==> src/rtl/servo_pwm_gen_pkg.sv <==
`default_nettype none
// ============================================================================
// Module   : servo_pkg
// Brief    : Shared types, default timing constants and the pulse-width
//            helper for the servo PWM generator and its timebase front end.
// Revision : 1.0 - initial release
// ============================================================================
package servo_pkg;

  // Default timing: 20 ms frame, 1.0 ms .. 2.0 ms pulse span at a 1 us tick.
  localparam int DEF_FRAME_TICKS = 20000;
  localparam int DEF_MIN_TICKS   = 1000;
  localparam int DEF_MAX_TICKS   = 2000;
  localparam int DEF_POS_WIDTH   = 8;

  // Widest product the width helper can form without losing bits.
  localparam int MAX_PROD_W      = 64;

  // FSM encodings, kept as plain constants so older tools can share them.
  localparam logic [0:0] ST_IDLE = 1'b0;
  localparam logic [0:0] ST_RUN  = 1'b1;

  typedef enum logic [0:0] {
    IDLE = ST_IDLE,
    RUN  = ST_RUN
  } servo_state_e;

  // Pulse width in ticks for a position code:
  //   MIN + ((pos * SPAN) >> POS_WIDTH)
  // The product is formed at full width before the shift so that the top
  // code lands just under MAX rather than wrapping.
  function automatic logic [63:0] servo_width(
    input logic [63:0] pos_v,
    input logic [63:0] min_ticks,
    input logic [63:0] span,
    input int          pos_width
  );
    logic [63:0] prod;
    prod = pos_v * span;
    return min_ticks + (prod >> pos_width);
  endfunction

endpackage : servo_pkg
`default_nettype wire

==> src/rtl/servo_pwm_gen_tick_sync.sv <==
`default_nettype none
// ============================================================================
// Module   : tick_sync
// Brief    : Brings the clock divider's square wave into the in_clk domain
//            through a two-flop synchroniser and emits a one-cycle tick on
//            every rising edge. Usable by any divider consumer.
// Revision : 1.0 - initial release
// ============================================================================
module tick_sync (
  input  logic in_clk,
  input  logic reset,
  input  logic async_in,
  output logic tick
);

  // sync_q[0] is the metastability catcher, sync_q[1] the first safe copy.
  logic [1:0] sync_q;
  logic       prev_q;

  // Synchronise the divider output and keep one cycle of history for edges.
  always_ff @(posedge in_clk or negedge reset) begin
    if (!reset) begin
      sync_q <= 2'b00;
      prev_q <= 1'b0;
    end else begin
      sync_q <= {sync_q[0], async_in};
      prev_q <= sync_q[1];
    end
  end

  // A low-to-high step of the synchronised wave is one tick, one cycle wide.
  assign tick = sync_q[1] & ~prev_q;

endmodule : tick_sync
`default_nettype wire

==> src/rtl/servo_pwm_gen.sv <==
`default_nettype none
// ============================================================================
// Module   : servo_pwm_gen
// Brief    : Servo PWM generator. Counts divider ticks into fixed frames and
//            drives a pulse whose width follows an 8-bit position. New
//            positions arrive over valid/ready into a shadow register and
//            are only applied at frame boundaries.
// Revision : 1.0 - initial release
// ============================================================================
module servo_pwm_gen
  import servo_pkg::*;
#(
  parameter int FRAME_TICKS = DEF_FRAME_TICKS,
  parameter int MIN_TICKS   = DEF_MIN_TICKS,
  parameter int MAX_TICKS   = DEF_MAX_TICKS,
  parameter int POS_WIDTH   = DEF_POS_WIDTH
) (
  input  logic                 in_clk,
  input  logic                 reset,
  input  logic                 enable,
  input  logic                 tick_clk,
  input  logic [POS_WIDTH-1:0] pos,
  input  logic                 pos_valid,
  output logic                 pos_ready,
  output logic                 servo_pwm,
  output logic                 frame_start
);

  // --------------------------------------------------------------------------
  // Derived constants
  // --------------------------------------------------------------------------
  localparam int SPAN   = MAX_TICKS - MIN_TICKS;
  localparam int CNT_W  = $clog2(FRAME_TICKS);
  localparam int PROD_W = POS_WIDTH + $clog2(SPAN + 1);

  // Last counter value of a frame; the next tick wraps to zero.
  localparam logic [CNT_W-1:0] LAST_CNT  = CNT_W'(FRAME_TICKS - 1);
  // Mid-span width used until the first position is applied.
  localparam logic [CNT_W-1:0] RST_WIDTH = CNT_W'(MIN_TICKS + (SPAN >> 1));

  // --------------------------------------------------------------------------
  // Elaboration-time parameter sanity
  // --------------------------------------------------------------------------
  if (MAX_TICKS <= MIN_TICKS) begin : g_err_span
    $fatal(1, "servo_pwm_gen: MAX_TICKS must exceed MIN_TICKS");
  end

  if (FRAME_TICKS <= MAX_TICKS) begin : g_err_frame
    $fatal(1, "servo_pwm_gen: FRAME_TICKS must exceed MAX_TICKS");
  end

  if (PROD_W > MAX_PROD_W) begin : g_err_prod
    $fatal(1, "servo_pwm_gen: position x span product too wide");
  end

  // --------------------------------------------------------------------------
  // Timebase: synchronised rising edges of the divider output
  // --------------------------------------------------------------------------
  logic tick;

  tick_sync u_tick_sync (
    .in_clk   (in_clk),
    .reset    (reset),
    .async_in (tick_clk),
    .tick     (tick)
  );

  // --------------------------------------------------------------------------
  // State
  // --------------------------------------------------------------------------
  servo_state_e     state_q,   state_d;
  logic [CNT_W-1:0] cnt_q,     cnt_d;
  logic [CNT_W-1:0] active_q,  active_d;
  logic [CNT_W-1:0] shadow_q,  shadow_d;
  logic             pending_q, pending_d;
  logic             pwm_q,     pwm_d;
  logic             fs_q,      fs_d;

  // Requested width for the position on the bus. Every legal width is below
  // FRAME_TICKS, so it always fits in the counter width.
  logic [CNT_W-1:0] width_new;
  logic             xfer;

  assign width_new = CNT_W'(servo_width(64'(pos), 64'(MIN_TICKS),
                                        64'(SPAN), POS_WIDTH));
  assign xfer      = pos_valid & ~pending_q;

  // Frame sequencing: idle/run control, tick counting and the pulse compare.
  always_comb begin
    state_d = state_q;
    cnt_d   = cnt_q;
    fs_d    = 1'b0;
    pwm_d   = 1'b0;
    if (!enable) begin
      // Dropping enable wins over a coincident tick and parks everything.
      state_d = IDLE;
      cnt_d   = '0;
    end else begin
      // Pulse is compared against the current count, so it trails by a cycle.
      pwm_d = (state_q == RUN) && (cnt_q < active_q);
      if (tick) begin
        case (state_q)
          IDLE: begin
            state_d = RUN;
            cnt_d   = '0;
            fs_d    = 1'b1;
          end
          RUN: begin
            if (cnt_q == LAST_CNT) begin
              cnt_d = '0;
              fs_d  = 1'b1;
            end else begin
              cnt_d = cnt_q + 1'b1;
            end
          end
          default: state_d = IDLE;
        endcase
      end
    end
  end

  // Shadow/handshake: apply a pending width at a frame start, accept new ones.
  always_comb begin
    active_d  = active_q;
    shadow_d  = shadow_q;
    pending_d = pending_q;
    if (fs_d && pending_q) begin
      active_d  = shadow_q;
      pending_d = 1'b0;
    end
    // A transfer only happens while nothing is pending, so it never collides
    // with the apply above; one arriving on a frame start waits a full frame.
    if (xfer) begin
      shadow_d  = width_new;
      pending_d = 1'b1;
    end
  end

  // Frame control and counter registers.
  always_ff @(posedge in_clk or negedge reset) begin
    if (!reset) begin
      state_q <= IDLE;
      cnt_q   <= '0;
    end else begin
      state_q <= state_d;
      cnt_q   <= cnt_d;
    end
  end

  // Width registers; a reset discards whatever was waiting in the shadow.
  always_ff @(posedge in_clk or negedge reset) begin
    if (!reset) begin
      active_q  <= RST_WIDTH;
      shadow_q  <= RST_WIDTH;
      pending_q <= 1'b0;
    end else begin
      active_q  <= active_d;
      shadow_q  <= shadow_d;
      pending_q <= pending_d;
    end
  end

  // Registered outputs so the servo drive and frame marker are glitch free.
  always_ff @(posedge in_clk or negedge reset) begin
    if (!reset) begin
      pwm_q <= 1'b0;
      fs_q  <= 1'b0;
    end else begin
      pwm_q <= pwm_d;
      fs_q  <= fs_d;
    end
  end

  assign pos_ready   = ~pending_q;
  assign servo_pwm   = pwm_q;
  assign frame_start = fs_q;

endmodule : servo_pwm_gen
`default_nettype wire

==> config.mk <==
export PLATFORM = ihp-sg13g2
export DESIGN_NAME = servo_pwm_gen
export DESIGN_NICKNAME = d
export VERILOG_FILES = /design/src/rtl/servo_pwm_gen_pkg.sv /design/src/rtl/servo_pwm_gen_tick_sync.sv /design/src/rtl/servo_pwm_gen.sv
export SDC_FILE = /design/constraint.sdc
export NUM_CORES = 1
export LEC_CHECK = 0
export ABC_AREA = 1
export BUFFER_PORTS_ARGS = -buffer_cell sg13g2_buf_2
export CAP_MARGIN = 20
export CORE_MARGIN = 25
export CORE_UTILIZATION = 30
export CTS_BUF_LIST = sg13g2_buf_4 sg13g2_buf_8 sg13g2_buf_16
export CTS_CLUSTER_DIAMETER = 80
export DETAILED_ROUTE_END_ITERATION = 12
export PLACE_DENSITY = 0.51
export RECOVER_POWER = 50
export SETUP_SLACK_MARGIN = 0.5
export SLEW_MARGIN = 10
export SYNTH_ARGS = -nofsm -noshare
export SYNTH_HDL_FRONTEND = slang
export SYNTH_SLANG_ARGS = --single-unit
export TNS_END_PERCENT = 20
==> constraint.sdc <==
create_clock -name in_clk -period 2.8 [get_ports in_clk]
set_clock_uncertainty 0.15 [all_clocks]
set_input_delay 0.14 -clock in_clk [delete_from_list [all_inputs] [get_ports in_clk]]
set_output_delay 0.14 -clock in_clk [all_outputs]
set_load 0.02 [all_outputs]
==> results.json, run 1 <==
{
  "path_clk_slew_ps": 30,
  "cts_root_buffer": "buf_8",
  "h-tree-depth": 3,
  "detail-route-antenna-nets": 0,
  "hold_class": "input port to flop",
  "ff2ff_setup_slack_ps": 870,
  "drv_fanout": 0,
  "cap_violations": 0,
  "holdPathStages": 3,
  "syn_avg_cell_area_um2": 12.64,
  "min_to": "state_q",
  "r2r-end": "cnt_q[14]",
  "grt_pass1_wl_mm": 17.50,
  "max_clock_freq_mhz": 423.0,
  "cp-end-kind": "flop",
  "synth.cell_area_mm2": 0.006120,
  "crit_top_cell": "nand2_2",
  "tightest_slew_ps": 249.1,
  "tritoncts": "built",
  "synth-main-ff-cell": "dfrbpq_1",
  "wl_per_cell_um": 18.38,
  "synth_nets": 497,
  "drc": 0,
  "core-area_mm2": 0.01987,
  "cp.required_ps": 2700,
  "viasPerCell": 5.512,
  "num_rows": 37,
  "vias": 3120,
  "dr.pass1.iters": 4,
  "dp_hpwl_mm": 7.977,
  "numCtsBuffers": 9,
  "antenna_found_initial": 0,
  "postSynthCellCount": 484,
  "gp_congestion": 0.4654,
  "layout.cells.non_filler": 566,
  "fin_util_pct": 35.11,
  "yosysUniqueCellTypes": 32,
  "place_inst": 502,
  "die_w_um": 192.8,
  "area_growth_pct": 13.99,
  "portBuffers": 15,
  "fin_nets": 577,
  "yosysSeqAreaShare_pct": 35.22,
  "grt_util_all_layers_pct": 3.901,
  "final-setup-viol-count": 0,
  "n_tap_cell": 0,
  "cts_buffer_depth": 2,
  "cts.sinks": 44,
  "yosysWarningCount": 1,
  "tns_ps": 0,
  "min-delay-start": "enable",
  "diodes": 0,
  "r2r.worst_path.cells": 20,
  "first_iter_violations": 162,
  "crit_arrival_ps": 2270,
  "mostFrequentLayoutCell": "inv_1",
  "relSlewSlack_pct": 90.06,
  "drv_slew": 0,
  "initial_core_util_pct": 30.80,
  "finalCritPeriodShare_pct": 84.44,
  "p_leak_nw": 827.9,
  "final_cell_mix": "inv_1, nand2_1, buf_1",
  "cp_max_fo": 4,
  "die_y_um": 192.8,
  "grt_max_degree": 9,
  "status": "completed",
  "routed_wirelength_mm": 10.40,
  "period_minus_slack_ps": 2364,
  "path_class": "input port to flop",
  "die_area_mm2": 0.03718,
  "power_density_mw_per_mm2": 370.4,
  "top_level_ports": 16,
  "rr_startpoint": "cnt_q[1]",
  "overflow": 0,
  "grt_pass1_vias": 3136,
  "hold_viol": 0,
  "layout-drive-gt1-share_pct": 13.07,
  "peakVddDrop_mv": 3.899,
  "ys_seq_elements": 44,
  "rsz0062_at_grt": "yes",
  "critPathMaxStageDelay_ps": 180,
  "startpoint_type": "input port",
  "slowest_stage": "xnor2_1",
  "clk_latency_ps": 170
}
critical path, delay by kind of cell:
kind | cells | cell delay [ps]
AOI/OAI and AO/OA | 1 | 170
xor gates and xnor gates | 2 | 310
buffers and inverters | 4 | 240
and+or+nand+nor | 19 | 1400
synthesized netlist by cell type, types with 8 or more instances:
library cell	instances	share of area (%)
nand2b_1	10	1.5
nor3_1	13	1.9
nand2_1	79	9.4
a21oi_1	36	5.3
nor2_1	60	7.1
nand3_1	31	4.6
dfrbpq_1	44	35
o21ai_1	22	3.3
xor2_1	8	1.9
inv_1	72	6.4
xnor2_1	32	7.6
nand2_2	20	3.6
metal layers:
layer   global-route usage (%)  vias to the layer above  routed length (um)
Metal1                       -                     1735                   -
Metal2                   10.39                     1325                6102
Metal3                   5.669                       60                3976
Metal4                 0.08487                        0                 321
Metal5                       0                        -                   0
per-stage QoR:
stage	setup WS, ps	power, mW	hold WS [ps]	area [um^2]
floorplan	529.9	1.875	22.23	6120
global placement	230.1	2.012	34.00	6171
detailed placement	165.4	2.028	35.59	6171
CTS	500.3	2.564	14.41	6842
global route	243.5	2.770	38.91	6976
finish	435.7	2.584	21.34	6976
area by class of cell:
type,instances,area (um^2)
Multi-Input combinational cell,356,3431
Inverter,76,451.8
Fill cell,1362,12890
Sequential cell,44,2156
Timing Repair Buffer,77,704.0
Clock inverter,4,21.77
Clock buffer,9,212.3
sequential cells by signal (all words and copies together), names as in the netlist:
| name | cells |
|---|---|
| u_tick_sync.prev_q | 1 |
| active_q | 11 |
| shadow_q | 11 |
| cnt_q | 15 |
| pending_q | 1 |
| u_tick_sync.sync_q | 2 |
| servo_pwm | 1 |
| frame_start | 1 |
| state_q | 1 |
where the power goes:
group          total [mW]  internal [mW]  switching [mW]
Combinational        1.05          0.479           0.567
Sequential           1.14           1.08          0.0566
Clock               0.397          0.240           0.156
cells by family after synthesis:
kind of cell | Yosys count | share of synthesized area, %
AND/OR/NAND/NOR | 240 | 32.82
buffers and inverters | 84 | 9.754
AO/OA/AOI/OAI | 71 | 11.23
flip-flops | 44 | 35.22
XOR/XNOR | 40 | 9.488
multiplexers | 5 | 1.482
worst max path at each step:
stage,to,depth (start not counted),slack [ps],start
2_1_floorplan,shadow_q[9],20,530,pos[5]
3_3_place_gp,shadow_q[9],22,230,pos[3]
3_5_place_dp,shadow_q[9],18,170,pos[5]
4_1_cts,shadow_q[9],26,500,pos[1]
5_1_grt,shadow_q[9],27,240,pos[2]
6_report,shadow_q[9],26,440,pos[2]
what timing repair did:
action,CTS,global route
cloned,0,0
pin swaps,32,11
setup buffers,45,5
endpoints found under the setup margin,4,6
resized for setup,18,14
endpoints found under the hold margin,1,0
hold buffers,1,0
Note: power is estimated with default switching activity, not from simulation.
==> run 2, diff against run 1 <==
--- a/config.mk
+++ b/config.mk
@@ -5,7 +5,7 @@
 export SDC_FILE = /design/constraint.sdc
 export NUM_CORES = 1
 export LEC_CHECK = 0
-export ABC_AREA = 1
+export ABC_AREA = 0
 export BUFFER_PORTS_ARGS = -buffer_cell sg13g2_buf_2
 export CAP_MARGIN = 20
 export CORE_MARGIN = 25
@@ -13,7 +13,7 @@
 export CTS_BUF_LIST = sg13g2_buf_4 sg13g2_buf_8 sg13g2_buf_16
 export CTS_CLUSTER_DIAMETER = 80
 export DETAILED_ROUTE_END_ITERATION = 12
-export PLACE_DENSITY = 0.51
+export PLACE_DENSITY = 0.5
 export RECOVER_POWER = 50
 export SETUP_SLACK_MARGIN = 0.5
 export SLEW_MARGIN = 10
==> constraint.sdc (replaced) <==
create_clock -name in_clk -period 2.2 [get_ports in_clk]
set_clock_uncertainty 0.15 [all_clocks]
set_input_delay 0.11 -clock in_clk [delete_from_list [all_inputs] [get_ports in_clk]]
set_output_delay 0.11 -clock in_clk [all_outputs]
set_load 0.02 [all_outputs]
==> results.json, run 2 <==
{
  "status": "completed",
  "max_clock_freq_mhz": 457.3,
  "crit_start": "pos[3]",
  "overflow": 0,
  "final_cell_mix": "buf_1, o21ai_1, nand2_1",
  "relSlewSlack_pct": 89.65,
  "diodes": 0,
  "finalCritPeriodShare_pct": 99.40,
  "grt_max_degree": 9,
  "die_y_um": 204.2,
  "synth.most_common_cell": "o21ai_1",
  "first_iter_violations": 239,
  "area_growth_pct": 22.72,
  "ff2ff_setup_slack_ps": 400,
  "r2r.worst_path.cells": 9,
  "h-tree-depth": 3,
  "grt_pass1_vias": 4038,
  "path_class": "input port to flop",
  "cts_root_buffer": "buf_8",
  "regMostFlops": "cnt_q",
  "cp.required_ps": 2110,
  "peakVddDrop_mv": 3.405,
  "die_area_mm2": 0.04169,
  "holdPathStages": 0,
  "synth.cell_area_mm2": 0.007131,
  "crit_end": "shadow_q[2]",
  "portBuffers": 15,
  "drv_slew": 0,
  "cp-end-kind": "flop",
  "mostFrequentLayoutCell": "buf_1",
  "grt_pass1_wl_mm": 24.01,
  "cts.sinks": 44,
  "yosysSeqAreaShare_pct": 30.23,
  "postSynthCellCount": 514,
  "ys_seq_elements": 44,
  "tightest_slew_ps": 259.5,
  "vias": 4074,
  "tritoncts": "built",
  "core-area_mm2": 0.02322,
  "cap_violations": 0,
  "largest_reg_flops": 15,
  "crit_arrival_ps": 2090,
  "die_w_um": 204.2,
  "synth_nets": 527,
  "grt_util_all_layers_pct": 4.712,
  "drv_fanout": 0,
  "power_density_mw_per_mm2": 314.5,
  "synth_top_area_cell": "dfrbpq_1",
  "syn_avg_cell_area_um2": 13.87,
  "whs_ps": 42.25,
  "synth_common_cells": "o21ai_1, nand2_1, nor2_1",
  "synth-main-ff-cell": "dfrbpq_1",
  "cp_max_fo": 8,
  "rr_startpoint": "cnt_q[6]",
  "yosysUniqueCellTypes": 41,
  "dp_hpwl_mm": 11.31,
  "numCtsBuffers": 9,
  "rsz0062_at_grt": "yes",
  "synth_area_leaders": "dfrbpq_1, o21ai_1, xnor2_1",
  "antenna_found_initial": 0,
  "final-setup-viol-count": 0,
  "synth_top_area_share_pct": 30.23,
  "dr.pass1.iters": 4,
  "gp_congestion": 0.4721,
  "fin_util_pct": 37.68,
  "top_level_ports": 16,
  "top_regs": "cnt_q (15), active_q (11), shadow_q (11)",
  "layout-drive-gt1-share_pct": 13.95,
  "r2r-end": "active_q[5]",
  "hold_viol": 0,
  "viasPerCell": 5.922,
  "n_tap_cell": 0,
  "clk_latency_ps": 170,
  "yosysWarningCount": 1,
  "drc": 0,
  "slowest_stage": "a22oi_1",
  "hold_class": "flop to flop",
  "crit_top_cell": "buf_1",
  "p_leak_nw": 941.4,
  "cts_buffer_depth": 2,
  "startpoint_type": "input port",
  "cp_cell_sequence": "buf_16, buf_8, or3_2, a22oi_1, a22oi_1, nand3b_1, buf_1, buf_1, buf_1, buf_1, buf_1, buf_1, buf_1, buf_1, buf_1, buf_1, buf_1, buf_1, buf_1, buf_1, buf_1, xnor2_1, mux2_1",
  "detail-route-antenna-nets": 0,
  "period_minus_slack_ps": 2187,
  "initial_core_util_pct": 30.70,
  "critPathMaxStageDelay_ps": 190,
  "fin_nets": 699,
  "routed_wirelength_mm": 14.52,
  "path_clk_slew_ps": 30,
  "wl_per_cell_um": 21.10,
  "num_rows": 40
}
## run 2: cells by family after synthesis
logic type | synth area share (%)
xor+xnor | 7.126
buf+inv | 8.881
simple gates | 28.83
compound gates | 19.46
flops | 30.23
mux | 5.471
## run 2: layout make-up
type	count	area (um^2)
inverter	20	110.7
fill	1554	14470
sequential	44	2161
clock inverter	4	21.77
timing repair buffer	196	1802
clock buffer	9	212.3
multi-input combinational	415	4443
## run 2: stage by stage
step | instance area (um^2) | power (mW) | setup WS (ps) | TNS, ps | std cells
6_report | 8751 | 2.752 | 13.24 | 0 | 688
5_1_grt | 8751 | 2.910 | -100.4 | -519.3 | 688
4_1_cts | 8584 | 2.738 | 108.7 | 0 | 677
3_5_place_dp | 7853 | 2.164 | -221.5 | -1068 | 631
3_3_place_gp | 7853 | 2.146 | -172.4 | -804.7 | 631
2_1_floorplan | 7131 | 1.942 | 27.80 | 0 | 514
## run 2: power breakdown
part	switching [mW]	internal (mW)
Clock	0.201	0.306
Sequential	0.0627	1.32
Combinational	0.407	0.454
Total	0.670	2.08
## run 2: how the worst min path moves through the flow
stage | start | to | slack, ps
3_5_place_dp | u_tick_sync.sync_q[0] | u_tick_sync.sync_q[1] | 40
5_1_grt | u_tick_sync.sync_q[0] | u_tick_sync.sync_q[1] | 50
4_1_cts | reset | u_tick_sync.sync_q[1] | 20
2_1_floorplan | tick_clk | u_tick_sync.sync_q[0] | -8
3_3_place_gp | u_tick_sync.sync_q[0] | u_tick_sync.sync_q[1] | 40
6_report | u_tick_sync.sync_q[0] | u_tick_sync.sync_q[1] | 40
## run 2: routing by layer
| layer | wire length, um | vias up | share of wire, % | GRT usage [%] |
|---|---|---|---|---|
| Metal1 | - | 2196 | - | - |
| Metal2 | 8362 | 1803 | 58 | 12.40 |
| Metal3 | 5875 | 75 | 40 | 7.008 |
| Metal4 | 278 | 0 | 1.9 | 0.03157 |
| Metal5 | 0 | - | 0 | 0 |
## run 2: worst max-delay path: cells and delay by family
family	cells	cell delay (ps)
multiplexers	1	110
XOR/XNOR	1	90
AO/OA/AOI/OAI	2	310
buffers and inverters	17	1140
AND/OR/NAND/NOR	2	340
## run 2: repair_timing
item	4_1_cts	5_1_grt
setup buffers	30	11
resized for setup	27	19
pin swaps	29	31
endpoints found under the hold margin	3	0
hold buffers	3	0
setup endpoints to repair	19	26
==> run 3, diff against run 2 <==
--- a/config.mk
+++ b/config.mk
@@ -9,11 +9,11 @@
 export BUFFER_PORTS_ARGS = -buffer_cell sg13g2_buf_2
 export CAP_MARGIN = 20
 export CORE_MARGIN = 25
-export CORE_UTILIZATION = 30
+export CORE_UTILIZATION = 37
 export CTS_BUF_LIST = sg13g2_buf_4 sg13g2_buf_8 sg13g2_buf_16
 export CTS_CLUSTER_DIAMETER = 80
 export DETAILED_ROUTE_END_ITERATION = 12
-export PLACE_DENSITY = 0.5
+export PLACE_DENSITY = 0.58
 export RECOVER_POWER = 50
 export SETUP_SLACK_MARGIN = 0.5
 export SLEW_MARGIN = 10
==> results.json, run 3 (synthesized netlist as in run 2, its figures left out) <==
{
  "fin_util_pct": 45.50,
  "min-delay-start": "u_tick_sync.sync_q[0]",
  "period_minus_slack_ps": 2088,
  "grt_util_all_layers_pct": 5.395,
  "p_leak_nw": 678.5,
  "status": "completed",
  "antenna_found_initial": 0,
  "drv_slew": 0,
  "cts_root_buffer": "buf_4",
  "first_iter_violations": 285,
  "power_density_mw_per_mm2": 298.1,
  "gp_congestion": 0.4709,
  "vias": 4162,
  "p_total_mw": 2.551,
  "regMostFlops": "cnt_q",
  "hold_class": "flop to flop",
  "dp_hpwl_mm": 10.90,
  "diodes": 0,
  "cap_violations": 0,
  "n_tap_cell": 0,
  "cp.required_ps": 2150,
  "crit_top_cell": "o21ai_1",
  "drc": 0,
  "die_y_um": 188.8,
  "numCtsBuffers": 9,
  "peakVddDrop_mv": 4.058,
  "path_class": "input port to flop",
  "min_to": "u_tick_sync.sync_q[1]",
  "final_cell_mix": "buf_1, o21ai_1, nand2_1, nor2_1, dfrbpq_1",
  "top_regs": "cnt_q (15), active_q (11), shadow_q (11)",
  "tritoncts": "built",
  "finalCritPeriodShare_pct": 94.89,
  "final_cell_area_mm2": 0.008559,
  "rsz0062_at_grt": "yes",
  "cts_buffer_depth": 2,
  "drv_fanout": 0,
  "rr_startpoint": "cnt_q[6]",
  "cp_cell_sequence": "buf_16, buf_16, nor2b_2, o21ai_1, buf_1, xnor2_1, o21ai_1, a22oi_1, xor2_1, buf_2, mux2_2, a22oi_1, buf_1, nand3_1, xor2_1, o21ai_1",
  "overflow": 0,
  "final-setup-viol-count": 0,
  "path_delay_family": "compound AO/OA/AOI/OAI gates",
  "wl_per_cell_um": 20.50,
  "num_rows": 36,
  "initial_core_util_pct": 37.91,
  "place_area_mm2": 0.007858,
  "tightest_slew_ps": 219.7,
  "grt_pass1_vias": 4239,
  "cts.sinks": 44,
  "r2r-end": "active_q[2]",
  "largest_reg_flops": 15,
  "grt_pass1_wl_mm": 24.09,
  "mostFrequentLayoutCell": "buf_1",
  "ff2ff_setup_slack_ps": 410,
  "path_buf_inv": 5,
  "die_w_um": 188.8,
  "grt_max_degree": 9,
  "layout-drive-gt1-share_pct": 13.25,
  "crit_arrival_ps": 2040,
  "startpoint_type": "input port",
  "fin_nets": 698,
  "cp-end-kind": "flop",
  "area_growth_pct": 20.03,
  "cp_max_fo": 6,
  "slowest_stage": "a22oi_1",
  "routed_wirelength_mm": 14.09,
  "top_level_ports": 16,
  "holdPathStages": 0,
  "dr.pass1.iters": 4,
  "h-tree-depth": 3,
  "place_ws_ps": -190.6,
  "final.setup.worst_slack_ps": 112.5,
  "relSlewSlack_pct": 91.24,
  "detail-route-antenna-nets": 0,
  "r2r.worst_path.cells": 9,
  "tns_ps": 0,
  "crit_start": "pos[3]",
  "hold_viol": 0,
  "core-area_mm2": 0.01881,
  "portBuffers": 15,
  "viasPerCell": 6.058,
  "num-fill-cells": 1180,
  "clk_latency_ps": 220,
  "max_clock_freq_mhz": 479.0,
  "path_clk_slew_ps": 40,
  "critPathMaxStageDelay_ps": 200,
  "die_area_mm2": 0.03565
}
-- run 3: worst max path at each step --
| stage | end | depth (start not counted) |
|---|---|---|
| after floorplan | shadow_q[9] | 13 |
| after global placement | shadow_q[9] | 15 |
| after detailed placement | shadow_q[6] | 15 |
| after CTS | shadow_q[6] | 15 |
| after global routing | shadow_q[6] | 15 |
| final | shadow_q[6] | 16 |
-- run 3: area by class of cell --
cell class / count / area [um^2] / area share (%)
inverters: 20 / 112.5 / 1.314
clock buffers: 9 / 130.6 / 1.526
repair buffers: 195 / 1745 / 20.39
flip-flops and latches: 44 / 2161 / 25.25
multi-input cells: 415 / 4387 / 51.26
clock inverters: 4 / 21.77 / 0.2544
-- run 3: worst reg2reg max path: cells and delay by family, from the launching register on --
family / cells / stage delay (ps)
AO/OA/AOI/OAI: 1 / 120
buffers and inverters: 1 / 190
flip-flops: 1 / 230
multiplexers: 1 / 160
AND/OR/NAND/NOR: 6 / 830
-- run 3: per-stage QoR --
stage,cells,hold WS (ps)
6_report,687,51.41
5_1_grt,687,62.73
4_1_cts,683,53.91
3_5_place_dp,633,35.42
3_3_place_gp,633,40.38
2_1_floorplan,514,-7.770
-- run 3: where the power goes --
group	internal [mW]	total (mW)	switching (mW)
clock	0.156	0.328	0.171
combinational	0.441	0.842	0.401
sequential	1.32	1.38	0.0640
-- run 3: repair_timing --
action / 4_1_cts / 5_1_grt
setup endpoints to repair: 19 / 26
gates resized for setup: 11 / 25
setup buffers: 33 / 4
pin swaps: 22 / 28
hold endpoints to repair: 12 / 0
hold buffers: 4 / 0
-- run 3: per-layer routing --
layer	vias up	wire, um	share of wire, %	GRT usage (%)
Metal1	2188	-	-	-
Metal2	1884	7952	56	14.33
Metal3	90	5721	41	7.963
Metal4	0	412	2.9	0
Metal5	-	0	0	0
